## config.mk

```make
export PLATFORM = ihp-sg13g2
export DESIGN_NAME = pulse_stretch_flat
export DESIGN_NICKNAME = d
export VERILOG_FILES = /design/src/rtl/pulse_stretch_if.sv /design/src/rtl/pulse_stretch.sv /design/src/flat_wrapper.sv
export SDC_FILE = /design/constraint.sdc
export NUM_CORES = 1
export LEC_CHECK = 0
export ABC_AREA = 1
export BUFFER_PORTS_ARGS = -buffer_cell sg13g2_buf_4
export CAP_MARGIN = 25
export CORE_AREA = 25 25 88 91
export DETAILED_ROUTE_END_ITERATION = 8
export DIE_AREA = 0 0 113 116
export PLACE_DENSITY_LB_ADDON = 0.05
export SETUP_SLACK_MARGIN = 0.15
export SLEW_MARGIN = 20
export SYNTH_ARGS = -nofsm -noshare
export SYNTH_HDL_FRONTEND = slang
export SYNTH_SLANG_ARGS = --single-unit
```

## constraint.sdc

```tcl
create_clock -name clk -period 0.8 [get_ports clk]
set_input_delay 0.08 -clock clk [delete_from_list [all_inputs] [get_ports clk]]
set_output_delay 0.08 -clock clk [all_outputs]
set_load 0.02 [all_outputs]
```

## src/rtl/pulse_stretch_if.sv

```systemverilog
// Purpose : bundles the event strobe, overflow clear and stretched-pulse status
//           signals exchanged between an event source and pulse_stretch.
// Ports   : pulse_in, clear_ovf (source -> stretcher); level_out, busy,
//           pend_cnt[PEND_W], ovf (stretcher -> source).
//           master = event source side, slave = pulse_stretch side.
interface pulse_stretch_if #(
  parameter int PEND_W = 3
);
  logic              pulse_in;
  logic              clear_ovf;
  logic              level_out;
  logic              busy;
  logic [PEND_W-1:0] pend_cnt;
  logic              ovf;

  modport master (
    output pulse_in,
    output clear_ovf,
    input  level_out,
    input  busy,
    input  pend_cnt,
    input  ovf
  );

  modport slave (
    input  pulse_in,
    input  clear_ovf,
    output level_out,
    output busy,
    output pend_cnt,
    output ovf
  );
endinterface

```

## src/rtl/pulse_stretch.sv

```systemverilog
// Purpose : stretches single-cycle event strobes into HOLD-cycle level pulses
//           separated by at least GAP low cycles; events arriving mid-pulse
//           are queued in a saturating counter and replayed in order.
// Latency : level_out rises on the same edge that samples an event in IDLE.
// Backpressure: none on pulse_in; events beyond 2^PEND_W-1 queued are dropped
//           and flagged by the sticky ovf (cleared by clear_ovf, set wins).
// Ports   : clk, rst (async, active-high); bus (slave modport): pulse_in,
//           clear_ovf in; level_out, busy, pend_cnt, ovf out.
module pulse_stretch #(
  parameter int HOLD   = 4,
  parameter int GAP    = 2,
  parameter int PEND_W = 3
) (
  input  logic           clk,
  input  logic           rst,
  pulse_stretch_if.slave bus
);

  localparam int MAX_HG = (HOLD > GAP) ? HOLD : GAP;
  localparam int CNT_W  = (MAX_HG > 1) ? $clog2(MAX_HG) : 1;

  localparam logic [CNT_W-1:0]  HOLD_LOAD = CNT_W'(HOLD - 1);
  localparam logic [CNT_W-1:0]  GAP_LOAD  = CNT_W'(GAP - 1);
  localparam logic [CNT_W-1:0]  CNT_ONE   = CNT_W'(1);
  localparam logic [PEND_W-1:0] PEND_MAX  = '1;
  localparam logic [PEND_W-1:0] PEND_ONE  = PEND_W'(1);

  typedef enum logic [1:0] {
    S_IDLE = 2'd0,
    S_HIGH = 2'd1,
    S_LOW  = 2'd2
  } state_t;

  state_t            state_q, state_d;
  logic [CNT_W-1:0]  cnt_q, cnt_d;
  logic              level_q, level_d;
  logic [PEND_W-1:0] pend_q, pend_d;
  logic              ovf_q, ovf_d;

  logic has_pend;
  logic do_start;
  logic consume;
  logic enqueue;
  logic drop;

  assign has_pend = (pend_q != '0);

  // State register
  always_ff @(posedge clk or posedge rst) begin
    if (rst) begin
      state_q <= S_IDLE;
      cnt_q   <= '0;
      level_q <= 1'b0;
      pend_q  <= '0;
      ovf_q   <= 1'b0;
    end else begin
      state_q <= state_d;
      cnt_q   <= cnt_d;
      level_q <= level_d;
      pend_q  <= pend_d;
      ovf_q   <= ovf_d;
    end
  end

  // Next-state logic
  always_comb begin
    state_d  = state_q;
    cnt_d    = cnt_q;
    do_start = 1'b0;
    case (state_q)
      S_IDLE: begin
        if (bus.pulse_in || has_pend) begin
          do_start = 1'b1;
        end
      end
      S_HIGH: begin
        if (cnt_q == '0) begin
          state_d = S_LOW;
          cnt_d   = GAP_LOAD;
        end else begin
          cnt_d = cnt_q - CNT_ONE;
        end
      end
      S_LOW: begin
        // Last low cycle chains straight into the next pulse so back-to-back
        // pulses see exactly GAP low cycles, with no extra IDLE cycle.
        if (cnt_q == '0) begin
          if (has_pend || bus.pulse_in) begin
            do_start = 1'b1;
          end else begin
            state_d = S_IDLE;
          end
        end else begin
          cnt_d = cnt_q - CNT_ONE;
        end
      end
      default: begin
        state_d = S_IDLE;
        cnt_d   = '0;
      end
    endcase
    if (do_start) begin
      state_d = S_HIGH;
      cnt_d   = HOLD_LOAD;
    end
  end

  // Output / bookkeeping logic
  always_comb begin
    level_d = (state_d == S_HIGH);

    // The queue has priority: a start consumes a queued event if one exists,
    // and a strobe only bypasses the queue when it is empty at a start.
    consume = do_start && has_pend;
    enqueue = bus.pulse_in && !(do_start && !has_pend);
    drop    = enqueue && !consume && (pend_q == PEND_MAX);

    pend_d = pend_q;
    if (consume && !enqueue) begin
      pend_d = pend_q - PEND_ONE;
    end else if (enqueue && !consume && !drop) begin
      pend_d = pend_q + PEND_ONE;
    end

    ovf_d = ovf_q;
    if (drop) begin
      ovf_d = 1'b1;
    end else if (bus.clear_ovf) begin
      ovf_d = 1'b0;
    end
  end

  assign bus.level_out = level_q;
  assign bus.busy      = (state_q != S_IDLE);
  assign bus.pend_cnt  = pend_q;
  assign bus.ovf       = ovf_q;

endmodule

```

## src/flat_wrapper.sv

```systemverilog
// flat-port wrapper written by rule: the top's interface ports become plain ports
module pulse_stretch_flat 
#(
  parameter int HOLD   = 4,
  parameter int GAP    = 2,
  parameter int PEND_W = 3
)
  (clk, rst, bus_pulse_in, bus_clear_ovf, bus_level_out, bus_busy, bus_pend_cnt, bus_ovf);
  pulse_stretch_if #(.PEND_W(PEND_W)) bus_i ();
  input  logic clk;
  input  logic rst;
  input wire logic [$bits(bus_i.pulse_in)-1:0] bus_pulse_in;
  input wire logic [$bits(bus_i.clear_ovf)-1:0] bus_clear_ovf;
  output wire logic [$bits(bus_i.level_out)-1:0] bus_level_out;
  output wire logic [$bits(bus_i.busy)-1:0] bus_busy;
  output wire logic [$bits(bus_i.pend_cnt)-1:0] bus_pend_cnt;
  output wire logic [$bits(bus_i.ovf)-1:0] bus_ovf;
  assign bus_i.pulse_in = bus_pulse_in;
  assign bus_i.clear_ovf = bus_clear_ovf;
  assign bus_level_out = bus_i.level_out;
  assign bus_busy = bus_i.busy;
  assign bus_pend_cnt = bus_i.pend_cnt;
  assign bus_ovf = bus_i.ovf;
  pulse_stretch #(.HOLD(HOLD), .GAP(GAP), .PEND_W(PEND_W)) u_core (.clk(clk), .rst(rst), .bus(bus_i));
endmodule
```

==> results of run 1 <==
state kept, by name (all words and copies together) (netlist names):
signal,count
u_core.bus.pend_cnt,3
u_core.bus.ovf,1
u_core.cnt_q,2
u_core.state_q,1
u_core.bus.level_out,1
where the power goes:
group          internal (mW)  switching (mW)
Combinational          0.783           0.620
Clock                 0.0884          0.0986
Sequential             0.847          0.0901
placed cells by master (no fill, tap or decap), types with 5 or more instances in the layout:
cell type,n
buf_1,23
buf_2,12
nand2_1,8
inv_1,6
o21ai_1,6
dfrbpq_2,6
nand3_1,5
buf_4,5
buf_8,5
routing by layer:
layer   wire length, microns  up-vias
Metal5                     0        -
Metal4                     0        0
Metal3                   749        0
Metal2                  1010      199
Metal1                     -      268
what timing repair did:
action	in CTS	in global routing
setup buffers	6	7
hold buffers	0	0
pin swaps	6	9
gates resized for setup	12	7
setup endpoints to repair	10	13
critical path: stages (launching register included):
cell and delay, ns:
dfrbpq_1 0.20, nor2_2 0.05, buf_1 0.07, a21oi_2 0.10, nand3_1 0.11, nand2_2 0.06
buf_2 0.09, xor2_1 0.09
layout make-up:
class                   count  area [sq um]  share of cell area
multi-input cells          38         370.1              0.2877
inverters                   8         47.17             0.03667
clock buffers               4         34.47             0.02680
repair buffers             41         431.8              0.3357
flip-flops and latches      8         402.8              0.3131
kinds of logic after synthesis:
| family | Yosys count | share of synthesized area |
|---|---|---|
| simple gates | 26 | 0.2857 |
| compound gates | 10 | 0.1221 |
| flops | 8 | 0.4977 |
| buf+inv | 8 | 0.05761 |
| xor+xnor | 2 | 0.03687 |
worst paths after layout:
check                           startpoint  slack (ns)                     end  depth (start not counted)
min in group asynchronous              rst        0.33       u_core.state_q[1]                          2
hold reg to reg             u_core.bus.ovf        0.30          u_core.bus.ovf                          2
setup / recovery           u_core.cnt_q[1]       -0.09  u_core.bus.pend_cnt[0]                          7
hold / removal               bus_clear_ovf        0.11          u_core.bus.ovf                          3
max in group asynchronous              rst        0.44  u_core.bus.pend_cnt[1]                          2
setup reg to reg           u_core.cnt_q[1]       -0.09  u_core.bus.pend_cnt[0]                          7
==> flow_metrics.tcl, run 1 <==
set metrics [dict create \
    yosysTopAreaCellShare 0.4977 \
    final_antenna_net_count 0 \
    syn_to_final_growth_pct 63.36 \
    fmax_ghz 1.121 \
    clkTransAtPathRegs_ns 0.06 \
    grt_start_max_net_pins 9 \
    grt_remaining_overflow 0 \
    drv_fanout 0 \
    critical_path_class "flop to flop" \
    dpl_cell_area_sq_um 1074 \
    holdWs_ns 0.1086 \
    yosysTopAreaCell "dfrbpq_1" \
    power_mw 2.527 \
    start_util 0.1964 \
    final.setup.tns_ns -0.3042 \
    slew_headroom 0.9008 \
    avgRoutedWirePerCell_microns 17.78 \
    final_util 0.3208 \
    grt_pass1_vias 489 \
    cp-start-kind "flop" \
    rows 17 \
    synthTopCellsByCount "8 x dfrbpq_1, 8 x nand2_1, 7 x inv_1" \
    cts_sinks 8 \
    instances_no_fill 99 \
    peakVddDrop_mv 7.178 \
    outcome "finished with violations" \
    drt_pass1_iterations 3 \
    syn_nets 58 \
    metal4_usage 0 \
    netlist-cell-type-count 16 \
    antenna_found_initial 0 \
    pin_count 10 \
    dp_slack_ns -0.1072 \
    tightest_slew_ns 0.2487 \
    via_per_inst 4.717 \
    period_share 1.115 \
    taps 0 \
    gp_congestion 0.4769 \
    worst_slack_ns -0.09178 \
    fin_area_sq_um 1286 \
    portBuffers 9 \
    clock_tree.root_cell "buf_2" \
    cellLeakagePower_nw 175.4 \
    cp_data_arrival_time_ns 0.93 \
    min_period_ns 0.8918 \
    maxCapViolCount 0 \
    cts_buffers 3 \
    hold_path.class "input port to flop" \
    dp.cells 82 \
    fin_skew_ns 0.007566 \
    synth_seq_cells 8 \
    drive_gt1_frac 0.3939 \
    worstSkewPairLatency_ns 0.16 \
    drt_iter0_drc 14 \
    yosysSeqAreaShare 0.4977 \
    synthCells 54 \
    required_ns 0.84 \
    core_sq_um 4010 \
    grtUsagemetal2 0.05204 \
    die_width_microns 113 \
    cts_tree "built" \
    hold_violations 0 \
    vias 467 \
    die_h_microns 116 \
    synth_ff_type "dfrbpq_1" \
    synth.avg_cell_area_sq_um 14.58 \
    htreeDepth 1 \
    routed_wl_microns 1760 \
    num_antenna_cells 0 \
    grt_pass1_wl_microns 2851 \
    synth_area_sq_um 787.5 \
    grt_busiest_layer "Metal2" \
    finalSetupViolCount 5 \
    violations "setup timing" \
    drc_errors 0 \
    grt_use_total 0.02098 \
    ys_warn_count 1 \
    finalMaxSlewViolations 0 \
    clockBufferDepth 2 \
    gr-usage-metal3 0.03359 \
    cp-end-kind "flop" \
    synth.area.top_cells "dfrbpq_1 50%, nand2_1 7.4%, o21ai_1 6.9%, nand3_1 5.8%, inv_1 4.8%" \
    fin_nets 104 \
    n_fill_cell 285 \
    dieArea_sq_um 13110 \
    power.density_nw_per_um2 1965 \
    rsz0062_at_grt "yes" \
    crit_fanout 4 \
    dpl.hpwl_microns 1367 \
]
Power figures use the tool's default switching activity.
==> run 2, diff against run 1 <==
- SKIP_LAST_GASP: default -> 1
- clock period: 0.8 -> 1 ns (I/O delays scaled with it)
==> run 2 against run 1 <==
Effect of this change: the run now ends clean; hold slack improved by 0.024 ns; power fell by 31%; sequential share of layout area rose by 4.9 points; global-route usage decreased by 0.20 points; critical endpoint is now u_core.bus.pend_cnt[2]; first-iteration DRC count increased by 14%; clock skew decreased by 0.0030 ns; cell area down 14%.
==> flow_metrics.tcl, run 2 (synthesized netlist as in run 1, its figures left out) <==
set metrics [dict create \
    outcome "completed" \
    required_ns 1.05 \
    crit_fanout 3 \
    maxCapViolCount 0 \
    die_h_microns 116 \
    regArea_sq_um 401.0 \
    hold_path.class "input port to flop" \
    crit_slowest_cell "dfrbpq_2" \
    routed_wl_microns 1646 \
    grt_pass1_wl_microns 2599 \
    largest_reg_flops 3 \
    cellLeakagePower_nw 182.7 \
    hold_depth 3 \
    clkTransAtPathRegs_ns 0.06 \
    holdWs_ns 0.1323 \
    syn_to_final_growth_pct 40.78 \
    drt_pass1_iterations 4 \
    hold_violations 0 \
    fin_skew_ns 0.004522 \
    drc_errors 0 \
    path_cells "nor2_2, nand2_2, nand2_2, nand3_1, nand2_2, nand3_1, xnor2_1" \
    cp_data_arrival_time_ns 0.94 \
    avgRoutedWirePerCell_microns 19.60 \
    final.setup.tns_ns 0 \
    num_antenna_cells 0 \
    final_antenna_net_count 0 \
    peakVddDrop_mv 12.65 \
    critical_path_class "flop to flop" \
    dpl.hpwl_microns 1285 \
    pin_count 10 \
    gp_congestion 0.4701 \
    holdBufCountCts 0 \
    cts_sinks 8 \
    via_per_inst 5.060 \
    die_width_microns 113 \
    clock_tree.root_cell "buf_2" \
    start_util 0.1964 \
    portBuffers 9 \
    wl_metal3_microns 663 \
    cp_top_family "simple AND/OR/NAND/NOR gates" \
    multiInputGateArea_sq_um 366.5 \
    drv_fanout 0 \
    mostFrequentLayoutCell "buf_1" \
    vias 425 \
    taps 0 \
    antenna_found_initial 0 \
    cp.buffers_inverters 0 \
    grt_start_max_net_pins 9 \
    cp_slowest_stage_delay_ns 0.20 \
    cts_tree "built" \
    slew_headroom 0.9032 \
    fin_nets 89 \
    rows 17 \
    grt_remaining_overflow 0 \
    rr_worst_depth 7 \
    dp.cells 70 \
    dr_wl_metal4_microns 0 \
    worstSkewPairLatency_ns 0.16 \
    finalMaxSlewViolations 0 \
    drive_gt1_frac 0.3571 \
    clockBufferDepth 2 \
    cp-start-kind "flop" \
    drt_iter0_drc 16 \
    dieArea_sq_um 13110 \
    worst_slack_ns 0.1028 \
    n_fill_cell 296 \
    dp_slack_ns 0.06716 \
    min_period_ns 0.8972 \
    mostFrequentLayoutCells "15 x buf_1, 9 x buf_4, 8 x nand2_1" \
    grt_pass1_vias 432 \
    core_sq_um 4010 \
    wirelength_metal2_microns 982 \
    period_share 0.8972 \
    fmax_ghz 1.115 \
    finalSetupViolCount 0 \
    power.density_nw_per_um2 1575 \
    cp-end-kind "flop" \
    htreeDepth 1 \
    instances_no_fill 84 \
    rsz0062_at_grt "yes" \
    crit_top_cell "nand2_2" \
    tightest_slew_ns 0.2426 \
    crit_cells 7 \
    grt_use_total 0.01902 \
    cts_buffers 3 \
]
-- run 2: cell types whose count changed in the layout (fill, tap and decap cells not counted) --
cell / previous run / this run
buf_4: 5 / 9
nor2_2: 4 / 3
buf_8: 5 / 0
buf_2: 12 / 6
buf_1: 23 / 15
dfrbpq_2: 6 / 5
nor2_1: 1 / 2
dfrbpq_1: 2 / 3
-- run 2: power breakdown --
| group | internal (mW) | switching (mW) | total, mW |
|---|---|---|---|
| Clock | 0.0706 | 0.0765 | 0.147 |
| Combinational | 0.410 | 0.448 | 0.858 |
| Sequential | 0.674 | 0.0665 | 0.741 |
-- run 2: final timing paths --
| check | start | to | slack (ns) |
|---|---|---|---|
| worst max-delay path | u_core.cnt_q[1] | u_core.bus.pend_cnt[2] | 0.10 |
| worst min-delay path | bus_pulse_in | u_core.bus.ovf | 0.13 |
| worst max register to register | u_core.cnt_q[1] | u_core.bus.pend_cnt[2] | 0.10 |
| worst min register to register | u_core.bus.ovf | u_core.bus.ovf | 0.30 |
| max in group asynchronous | rst | u_core.bus.ovf | 0.63 |
| min in group asynchronous | rst | u_core.bus.pend_cnt[1] | 0.34 |
-- run 2: final cells by class --
cell class              instances  area share
flip-flops and latches          8      0.3617
multi-input cells              38      0.3306
repair buffers                 26      0.2340
inverters                       8     0.04255
clock buffers                   4     0.03110
-- run 2: routing by layer --
layer | vias to the layer above | share of wire | global-route usage
Metal3 | 0 | 0.40 | 0.03052
Metal2 | 183 | 0.60 | 0.04712
Metal4 | 0 | 0 | 0
Metal1 | 242 | - | -
Metal5 | - | 0 | 0
-- run 2: tightest hold or removal path, delay by kind of cell --
family	cells	cell delay [ns]
simple gates	1	0.04
buf+inv	1	0.07
compound gates	1	0.04
-- run 2: metrics by stage --
step | power [mW] | area (sq um) | utilization
2_1_floorplan | 1.186 | 796.5 | -
3_3_place_gp | 1.512 | 978.0 | 0.2439
3_5_place_dp | 1.497 | 978.0 | 0.2439
4_1_cts | 1.735 | 1080 | 0.2692
5_1_grt | 1.878 | 1109 | 0.2765
6_report | 1.746 | 1109 | 0.2765
-- run 2: timing repair --
action | CTS | global route
pin swaps | 5 | 3
hold endpoints to repair | 0 | 0
gates resized for setup | 4 | 5
setup buffers | 8 | 2
setup endpoints to repair | 5 | 7
